==> src/rtl/mbe_mult_sched.sv <==
// Two-requester round-robin scheduler in front of one shared signed multiplier.
// S1 registers the granted operands and drives the multiplier. S2 registers
// the product and returns it to the port that issued the request.
module mbe_mult_sched #(
  parameter int unsigned DW = 32
) (
  input  logic            CLK,
  input  logic            RST,
  input  logic            req0_valid,
  output logic            req0_ready,
  input  logic [DW-1:0]   req0_a,
  input  logic [DW-1:0]   req0_b,
  input  logic            req1_valid,
  output logic            req1_ready,
  input  logic [DW-1:0]   req1_a,
  input  logic [DW-1:0]   req1_b,
  output logic            rsp0_valid,
  input  logic            rsp0_ready,
  output logic [2*DW-1:0] rsp0_p,
  output logic            rsp1_valid,
  input  logic            rsp1_ready,
  output logic [2*DW-1:0] rsp1_p,
  output logic [DW-1:0]   mul_a,
  output logic [DW-1:0]   mul_b,
  input  logic [2*DW-1:0] mul_p,
  output logic            busy
);

  logic            s1_v_q, s1_own_q;
  logic [DW-1:0]   s1_a_q, s1_b_q;
  logic            s2_v_q, s2_own_q;
  logic [2*DW-1:0] s2_p_q;
  logic            last_q;

  logic s2_adv, s2_free, s1_adv, s1_free;
  logic grant0, grant1, acc0, acc1;

  // Pipeline advance conditions and round-robin grant.
  always_comb begin
    s2_adv  = s2_v_q & (s2_own_q ? rsp1_ready : rsp0_ready);
    s2_free = ~s2_v_q | s2_adv;
    s1_adv  = s1_v_q & s2_free;
    s1_free = ~s1_v_q | s1_adv;
    // Under contention the port that was not granted last time wins.
    grant0  = req0_valid & (~req1_valid | last_q);
    grant1  = req1_valid & (~req0_valid | ~last_q);
    // Ready is forced low while reset is asserted.
    req0_ready = grant0 & s1_free & ~RST;
    req1_ready = grant1 & s1_free & ~RST;
    acc0    = req0_valid & req0_ready;
    acc1    = req1_valid & req1_ready;
  end

  // Stage 1: capture the granted request; drain into S2 when it frees.
  always_ff @(posedge CLK) begin
    if (RST) begin
      s1_v_q   <= 1'b0;
      s1_own_q <= 1'b0;
      s1_a_q   <= '0;
      s1_b_q   <= '0;
      last_q   <= 1'b1;
    end else if (acc0 | acc1) begin
      s1_v_q   <= 1'b1;
      s1_own_q <= acc1;
      s1_a_q   <= acc1 ? req1_a : req0_a;
      s1_b_q   <= acc1 ? req1_b : req0_b;
      last_q   <= acc1;
    end else if (s1_adv) begin
      s1_v_q   <= 1'b0;
    end
  end

  // Stage 2: capture the product when S1 advances; clear when consumed.
  always_ff @(posedge CLK) begin
    if (RST) begin
      s2_v_q   <= 1'b0;
      s2_own_q <= 1'b0;
      s2_p_q   <= '0;
    end else if (s1_adv) begin
      s2_v_q   <= 1'b1;
      s2_own_q <= s1_own_q;
      s2_p_q   <= mul_p;
    end else if (s2_adv) begin
      s2_v_q   <= 1'b0;
    end
  end

  // Output routing: both ports see the same product, qualified by owner.
  always_comb begin
    mul_a      = s1_a_q;
    mul_b      = s1_b_q;
    rsp0_valid = s2_v_q & ~s2_own_q;
    rsp1_valid = s2_v_q & s2_own_q;
    rsp0_p     = s2_p_q;
    rsp1_p     = s2_p_q;
    busy       = s1_v_q | s2_v_q;
  end

endmodule

==> config.mk <==
export PLATFORM = asap7
export DESIGN_NAME = mbe_mult_sched
export DESIGN_NICKNAME = d
export VERILOG_FILES = /design/src/rtl/mbe_mult_sched.sv
export SDC_FILE = /design/constraint.sdc
export NUM_CORES = 1
export LEC_CHECK = 0
export BUFFER_PORTS_ARGS = -buffer_cell BUFx2_ASAP7_75t_R
export CAP_MARGIN = 20
export CORE_UTILIZATION = 25
export CORNER = BC
export CTS_CLUSTER_DIAMETER = 40
export DETAILED_ROUTE_END_ITERATION = 8
export GPL_TIMING_DRIVEN = 0
export REMOVE_ABC_BUFFERS = 1
export SYNTH_ARGS = -nofsm -noshare
export SYNTH_HDL_FRONTEND = slang
export SYNTH_SLANG_ARGS = --single-unit
export TNS_END_PERCENT = 5
==> constraint.sdc <==
# times in ps, capacitances in fF
create_clock -name CLK -period 230 [get_ports CLK]
set_input_delay 0 -clock CLK [delete_from_list [all_inputs] [get_ports CLK]]
set_output_delay 0 -clock CLK [all_outputs]
set_load 1 [all_outputs]
==> results of run 1 <==
[layout by cell type, fill, tap and decap left out, types with 3 or more instances in the layout]
master and count:
BUFx3 17, BUFx6f 4, AND3x1 9, OR3x1 65, INVx1 133, INVx3 7, OA211x2 78, OR5x1 64
OA21x2 5, BUFx10 16, OAI21x1 56, BUFx2 964, DFFHQNx2 3, BUFx16f 13, DFFHQNx1 129, BUFx12f 3
NOR2x2 3, OR4x1 55, AOI221x1 9, AND4x1 55, NOR2x1 3
[cells by family (layout without fill, tap and decap cells)]
logic type	count (synthesis)	in the layout
flip-flops	133	133
AND/OR/NAND/NOR	258	259
AO/OA/AOI/OAI	148	152
buffers and inverters	299	1169
[flip-flops by register name, indices dropped and copies added (netlist names)]
register  count
s2_own_q      1
last_q        1
s2_v_q        1
s1_v_q        1
s1_own_q      1
rsp0_p       64
mul_a        32
mul_b        32
[metal layers]
| layer | global-route usage [%] | wire (um) | vias to the layer above |
|---|---|---|---|
| M5 | 2.88 | 167 | 0 |
| M3 | 16.5 | 1920 | 1099 |
| M4 | 5.27 | 634 | 159 |
| M2 | 18.3 | 1330 | 6243 |
| M7 | 0 | 0 | - |
| M1 | - | - | 4696 |
| M6 | 0 | 0 | 0 |
[metrics by stage]
| step | TNS [ps] | power, uW | util [%] | hold slack, ps |
|---|---|---|---|---|
| floorplan | -28257 | 1410 | - | -5.27 |
| global placement | -45279 | 1700 | 30.3 | 22.6 |
| detailed placement | -11071 | 1660 | 31.4 | 22.7 |
| CTS | -13.4 | 2750 | 38.2 | -34.1 |
| global route | -80.7 | 2950 | 44.0 | -9.90 |
| finish | -9.54 | 2870 | 44.0 | -4.77 |
[area by class of cell]
type	instances	share of cell area (%)
Tap cell	148	2.44
Clock buffer	23	2.56
Inverter	136	3.39
Clock inverter	9	0.544
Sequential cell	133	22.0
Timing Repair Buffer	1001	43.7
Multi-Input combinational cell	411	25.4
[tightest hold or removal path: cells and delay by family]
family | cells | cell delay (ps)
buffers and inverters | 3 | 35
AND/OR/NAND/NOR | 2 | 35
[worst min path at each step]
stage	to	slack [ps]	cells after the start
2_1_floorplan	s1_v_q$_SDFFE_PP0P_	-5	1
3_3_place_gp	mul_a[3]$_SDFFE_PP0P_	23	2
3_5_place_dp	mul_a[3]$_SDFFE_PP0P_	23	2
4_1_cts	rsp0_p[41]$_SDFFE_PP0P_	-34	3
5_1_grt	mul_b[7]$_SDFFE_PP0P_	-10	5
6_report	mul_b[29]$_SDFFE_PP0P_	-5	5
[power by group through the flow]
stage          sequential, uW  clock (uW)  combinational, uW
6_report                 1030         971                869
5_1_grt                  1030        1010                904
4_1_cts                  1020         985                737
3_5_place_dp             1050           0                609
3_3_place_gp             1060           0                642
2_1_floorplan            1050           0                359
[what timing repair did]
item / in CTS / in global routing
hold endpoints to repair: 129 / 99
setup buffers: 15 / 4
setup endpoints to repair: 132 / 73
hold buffers: 260 / 311
gates cloned: 9 / 0
resized for setup: 14 / 12
pin swaps: 6 / 27
==> flow_summary.toml, run 1 <==
[synthesis]
synth_area_leader_cell = "DFFHQNx1"
synth_common_cells = "BUFx2, INVx1, DFFHQNx1"
synth_cell_types = 23
netlist_area_um2 = 102
synth.ff_latch_count = 133
synth_ff_type = "DFFHQNx1"
synth_xor_area_share_pct = 0
seq_area_frac_synth_pct = 38.1
netlist_instances = 838
synth_simple_gate_area_share_pct = 25.6
synth_compound_area_share_pct = 17.8
synthMostInstantiatedCell = "BUFx2"
synth_comb_area_leader = "simple AND/OR/NAND/NOR gates"
synthAdderAreaFrac_pct = 0
synth_area_leaders = "DFFHQNx1, BUFx2, OA211x2, OR5x1, OAI21x1"
yosysTopAreaCellShare_pct = 38.1
syn_avg_cell_area_um2 = 0.121
async_flop_share_pct = 0
ys_warn_count = 1

[final_layout]
area_delta_synth_final_pct = 73.8
multi_input_area_um2 = 44.9
num_antenna_cells = 0
finalInstanceArea_um2 = 177
n_fill_cell = 1736
drive_gt1_share_pct = 65.9
nets = 1898
regArea_um2 = 38.9
instances_no_fill = 1861

[sta]
finalHoldViolations = 11
setup_viol = 2
finalHoldWorstSlack_ps = -4.77
period_share_pct = 103
rsz0062_at_grt = "true"
slew_headroom_pct = 33.4
fin_crit_ps = 236
skew_ps = 3.35
setup_slack_ps = -6.31
worst_slew_pin_slew_ps = 213
clock.fmax_mhz = 4230
slew_viol_final = 0

[place]
dp.cells = 1231
dpl_cell_area_um2 = 127
gp_congestion = 0.578
dp_hpwl_um = 2230
dp_slack_ps = -125
io_buffer_count = 394

[route]
via_per_inst = 6.55
wl_per_cell_um = 2.17
firstDrtPassIters = 4
remaining_drc_errors = 0
vias = 12200
wl_um = 4050
ant_nets = 0
drt_iter0_drc = 251

[worst_setup_path]
reg2reg_to = "rsp0_p[62]$_SDFFE_PP0P_"
worst-path-stages = 7
critPathBufInv = 4
slowest_stage = "DFFHQNx3"
reg2reg_depth = 6
worstPathRequired_ps = 230
r2r-start = "s2_v_q$_SDFFE_PP0P_"
crit_path_start = "s1_v_q$_SDFFE_PP0P_"
start_kind = "register"
critPathKind = "reg -> out"
reg2reg_setup_slack_ps = 0.7
crit_family = "buffers and inverters"
path_cells = "NOR2x2 > OA211x2 > BUFx6f > BUFx16f > OR3x1 > INVx1 > BUFx3"
crit_path_max_incr_delay_ps = 51
arrival_ps = 236
cp-end-kind = "output port"
path_max_fanout = 3
setup.worst_path.end = "req1_ready"

[clock_network]
cts_buffer_depth = 2
cts_max_level = 4
cts-root-buf = "BUFx4"
insertion_delay_ps = 64
cts_made_buffers = 17
cts_tree = "done"
clkSinkCount = 133
path_clk_slew_ps = 12

[power]
intPower_uw = 2050
combPwrFrac_pct = 30.3
seq_power_share_pct = 35.8
powerDensity_mw_per_mm2 = 16200
pwr-share-clk_pct = 33.9
switching_share_pct = 28.3
p_leak_uw = 0.115
vdd_drop_max_v = 0.00594
p_switching_uw = 811

[floorplanning]
io_pins = 395
start_util_pct = 25.3
chipWidth_um = 22.2
die_area_um2 = 492
fp.dieH_um = 22.2
coreArea_um2 = 402
num_rows = 74

[grt]
grt_pass1_wl_um = 5330
grt_max_degree = 81
grt_overflow = 0
gr-usage-all-layers_pct = 8.74
grt_pass1_vias = 10100

[outcome]
status = "finished with violations"
violations = "hold timing, setup timing"

[min_path]
min_from = "req1_b[29]"
min_path_type = "in -> reg"

[flow_run]
cap_violations = 0
Note: power is estimated with default switching activity, not from simulation.
==> run 2, diff against run 1 <==
==> constraint.sdc (replaced) <==
# times in ps, capacitances in fF
create_clock -name CLK -period 230 [get_ports CLK]
set_input_delay 23 -clock CLK [delete_from_list [all_inputs] [get_ports CLK]]
set_output_delay 23 -clock CLK [all_outputs]
set_load 1 [all_outputs]
==> run 2 against run 1 <==
Net effect: critical path type unchanged; die area stayed put; the run ends with setup timing unresolved; routed wire length is 8.6% lower; clock power hardly changed; via count is 12% lower; first-iteration DRC count is 20% lower.
==> flow_summary.toml, run 2 (synthesis results as in run 1) <==
[worst_setup_path]
crit_path_max_incr_delay_ps = 49
critPathBufInv = 5
crit_family = "buffers and inverters"
slowest_stage = "DFFHQNx2"
reg2reg_setup_slack_ps = -9
worstPathRequired_ps = 207
path_cells = "BUFx6f > OA211x2 > BUFx6f > BUFx16f > OR3x1 > INVx1 > BUFx3"
critPathKind = "reg -> out"
reg2reg_depth = 8
cp-end-kind = "output port"
worst-path-stages = 7
arrival_ps = 234
reg2reg_to = "mul_b[21]$_SDFFE_PP0P_"
start_kind = "register"
cp_common_cell = "BUFx6f"
r2r-start = "s2_own_q$_SDFFE_PP0P_"
path_max_fanout = 3

[sta]
rsz0062_at_grt = "true"
slew_headroom_pct = 34.9
worst_slew_pin_slew_ps = 208
period_share_pct = 112
setup_viol = 11
finalHoldWorstSlack_ps = 4.59
finalHoldViolations = 0
skew_ps = 3.48
clock.fmax_mhz = 3890
fin_crit_ps = 257
slew_viol_final = 0
setup_slack_ps = -27.0

[clock_network]
cts_made_buffers = 17
path_clk_slew_ps = 14
clkSinkCount = 133
cts_tree = "done"
cts_max_level = 4
cts-root-buf = "BUFx4"
cts_buffer_depth = 2
insertion_delay_ps = 64

[place]
gp_congestion = 0.578
dp_hpwl_um = 2230
dp_slack_ps = -125
io_buffer_count = 394
dpl_cell_area_um2 = 127

[route]
wl_per_cell_um = 2.38
drt_iter0_drc = 200
wl_um = 3700
m2_length_um = 1340
m3_wirelength_um = 1660
firstDrtPassIters = 4
wl_m4_um = 557
ant_nets = 0
remaining_drc_errors = 0
vias = 10800
via_per_inst = 6.92

[outcome]
violations = "setup timing"
status = "finished with violations"

[power]
p_leak_uw = 0.0972
powerDensity_mw_per_mm2 = 17800
vdd_drop_max_v = 0.00587

[floorplanning]
num_rows = 74
fp.dieH_um = 22.2
die_area_um2 = 492
chipWidth_um = 22.2
start_util_pct = 25.3
coreArea_um2 = 402
io_pins = 395

[final_layout]
largest_reg_flops = 64
layout.cells.most_common_list = "BUFx2, INVx1, DFFHQNx1"
drive_gt1_share_pct = 58.4
final_common_cell = "BUFx2"
nets = 1591
num_antenna_cells = 0
finalInstanceArea_um2 = 155
area_delta_synth_final_pct = 51.8

[grt]
gr-usage-all-layers_pct = 8.88
grt_pass1_wl_um = 5430
grt_pass1_vias = 10100
grt_overflow = 0
grt_max_degree = 81

[min_path]
min_from = "mul_p[15]"
hold_end = "rsp0_p[15]$_SDFFE_PP0P_"
holdPathStages = 4
min_path_type = "in -> reg"

[flow_run]
cap_violations = 0
## run 2: where the power goes
part | internal (uW) | switching [uW] | total [uW]
clock network | 572 | 395 | 968
logic | 423 | 328 | 751
registers | 974 | 50.5 | 1020
total | 1970 | 774 | 2740
## run 2: tightest hold or removal path: stages
cell	delay [ps]
BUFx2	10
BUFx2	12
OR3x1	10
OA211x2	16
## run 2: stage by stage
| step | utilization, % | TNS (ps) | std cells | power (uW) |
|---|---|---|---|---|
| after floorplan | - | -29589 | 675 | 1410 |
| after global placement | 30.3 | -48283 | 1217 | 1700 |
| after detailed placement | 31.4 | -11609 | 1231 | 1660 |
| after CTS | 38.2 | -54.9 | 1548 | 2750 |
| after global routing | 38.4 | -205 | 1554 | 2830 |
| final | 38.4 | -108 | 1554 | 2740 |
## run 2: worst max path at each step
stage	startpoint	to	slack (ps)
2_1_floorplan	req0_valid	mul_a[0]$_SDFFE_PP0P_	-279
3_3_place_gp	req1_valid	mul_a[22]$_SDFFE_PP0P_	-373
3_5_place_dp	s2_v_q$_SDFFE_PP0P_	rsp0_p[5]$_SDFFE_PP0P_	-125
4_1_cts	s2_own_q$_SDFFE_PP0P_	req1_ready	-29
5_1_grt	s1_v_q$_SDFFE_PP0P_	req1_ready	-39
6_report	s2_own_q$_SDFFE_PP0P_	req1_ready	-27
## run 2: layout make-up
type / count / area, um^2
Fill cell: 1795 / 248
Timing Repair Buffer: 692 / 54.7
Multi-Input combinational cell: 413 / 45.1
Sequential cell: 133 / 38.9
Inverter: 136 / 5.99
Clock buffer: 23 / 4.53
Tap cell: 148 / 4.32
Clock inverter: 9 / 0.962
## run 2: what timing repair did
item                                   in CTS  in global routing
cloned                                     11                  0
setup buffers                              16                  0
gates resized for setup                    17                  6
hold buffers                              259                  6
setup endpoints to repair                 132                 37
endpoints found under the hold margin     128                  5
pin swaps                                  14                 10
## run 2: metal layers
| metal | global-route usage [%] | vias to the layer above | part of all wire, % |
|---|---|---|---|
| M1 | - | 4086 | - |
| M2 | 18.9 | 5609 | 36 |
| M3 | 16.9 | 904 | 45 |
| M4 | 5.05 | 150 | 15 |
| M5 | 2.75 | 2 | 3.8 |
| M6 | 0 | 0 | 0 |
| M7 | 0 | - | 0 |
==> run 3, diff against run 2 <==
==> constraint.sdc (replaced) <==
# times in ps, capacitances in fF
create_clock -name CLK -period 320 [get_ports CLK]
set_input_delay 32 -clock CLK [delete_from_list [all_inputs] [get_ports CLK]]
set_output_delay 32 -clock CLK [all_outputs]
set_load 1 [all_outputs]
==> run 3 against run 2 <==
Net effect: the run now ends clean; clock skew up 0.10 ps; power down 30%; flip-flop and latch count stayed put; core utilization decreased by 2.8 points; design area fell by 7.4%; combinational power is 35% lower; cell count is 9.2% lower; critical path type is now reg -> reg; critical endpoint is now rsp0_p[5]$_SDFFE_PP0P_; largest power group unchanged.
==> flow_summary.toml, run 3 (synthesis results as in run 1) <==
[route]
vias = 9843
wl_m4_um = 514
wl_per_cell_um = 2.40
m3_wirelength_um = 1450
remaining_drc_errors = 0
via_per_inst = 6.98
m2_length_um = 1270
ant_nets = 0
firstDrtPassIters = 4
drt_iter0_drc = 192
wl_um = 3380

[final_layout]
finalInstanceArea_um2 = 143
largest_reg_flops = 64
nets = 1448
post-route-util_pct = 35.5
num_antenna_cells = 0
area_delta_synth_final_pct = 40.5
layout.cells.most_common_list = "BUFx2, INVx1, DFFHQNx1"
final_common_cell = "BUFx2"
drive_gt1_share_pct = 53.4

[sta]
setup_viol = 0
finalHoldWorstSlack_ps = 5.46
worst_slew_pin_slew_ps = 282
period_share_pct = 96.3
rsz0062_at_grt = "false"
setup_slack_ps = 11.8
finalHoldViolations = 0
clock.fmax_mhz = 3240
skew_ps = 3.58
fin_crit_ps = 308
slew_viol_final = 0
slew_headroom_pct = 12.0

[place]
gp_congestion = 0.578
dp_hpwl_um = 2230
io_buffer_count = 394
dpl_cell_area_um2 = 127
dp_slack_ps = -34.7

[floorplanning]
start_util_pct = 25.3
num_rows = 74
coreArea_um2 = 402
chipWidth_um = 22.2
fp.dieH_um = 22.2
io_pins = 395
die_area_um2 = 492

[clock_network]
cts_buffer_depth = 2
cts_made_buffers = 17
path_clk_slew_ps = 12
cts-root-buf = "BUFx4"
clkSinkCount = 133
cts_max_level = 4
cts_tree = "done"
insertion_delay_ps = 64

[worst_setup_path]
worstPathRequired_ps = 375
path_max_fanout = 40
cp-end-kind = "register"
reg2reg_setup_slack_ps = 12
start_kind = "register"
reg2reg_depth = 5
critPathKind = "reg -> reg"
arrival_ps = 363

[power]
powerDensity_mw_per_mm2 = 13400
vdd_drop_max_v = 0.00423
total_power_uw = 1920
p_leak_uw = 0.0891

[grt]
gr-usage-all-layers_pct = 8.01
grt_pass1_vias = 9342
grt_overflow = 0
grt_max_degree = 81
grt_pass1_wl_um = 4930

[min_path]
holdPathStages = 3
min_path_type = "in -> reg"

[outcome]
status = "complete, no violations"

[flow_run]
cap_violations = 0
-- run 3: routing by layer --
metal,part of all wire [%],up-vias,track usage [%]
M1,-,3792,-
M2,37,5076,17.3
M3,43,819,14.5
M4,15,156,4.98
M5,4.4,0,2.80
M6,0,0,0
M7,0,-,0
-- run 3: power by group --
part	total [uW]	internal, uW	switching, uW
sequential	736	700	35.4
clock	694	411	283
combinational	488	269	219
-- run 3: metrics by stage --
step / cells / TNS [ps]
after floorplan: 675 / -18102
after global placement: 1217 / -37321
after detailed placement: 1231 / -1583
after CTS: 1408 / 0
after global routing: 1411 / 0
final: 1411 / 0
-- run 3: path summary, 6_finish.rpt --
| kind | from | end |
|---|---|---|
| min | req1_a[2] | mul_a[2]$_SDFFE_PP0P_ |
| max | s2_v_q$_SDFFE_PP0P_ | rsp0_p[5]$_SDFFE_PP0P_ |
| min reg2reg | mul_a[25]$_SDFFE_PP0P_ | mul_a[25]$_SDFFE_PP0P_ |
| max reg2reg | s2_v_q$_SDFFE_PP0P_ | rsp0_p[5]$_SDFFE_PP0P_ |
-- run 3: worst max-delay path, cell delays in order, from the launching register on --
cell and delay, ps:
DFFHQNx1 52, INVx1 38, OA211x2 69, NOR2x2 58
BUFx16f 31, OA211x2 26
-- run 3: layout make-up --
type                    instances  area [um^2]
repair buffers                553         43.8
well taps                     148         4.32
inverters                     136         5.96
clock inverters                 9        0.962
flip-flops and latches        133         38.8
fillers                      1796          259
clock buffers                  23         4.53
multi-input cells             409         44.6
-- run 3: what timing repair did --
| action | 4_1_cts | 5_1_grt |
|---|---|---|
| gates cloned | 2 | 1 |
| pin swaps | 2 | 1 |
| setup buffers | 4 | 0 |
| endpoints found under the hold margin | 125 | 2 |
| endpoints found under the setup margin | 78 | 1 |
| hold buffers | 139 | 2 |
| gates resized for setup | 2 | 0 |
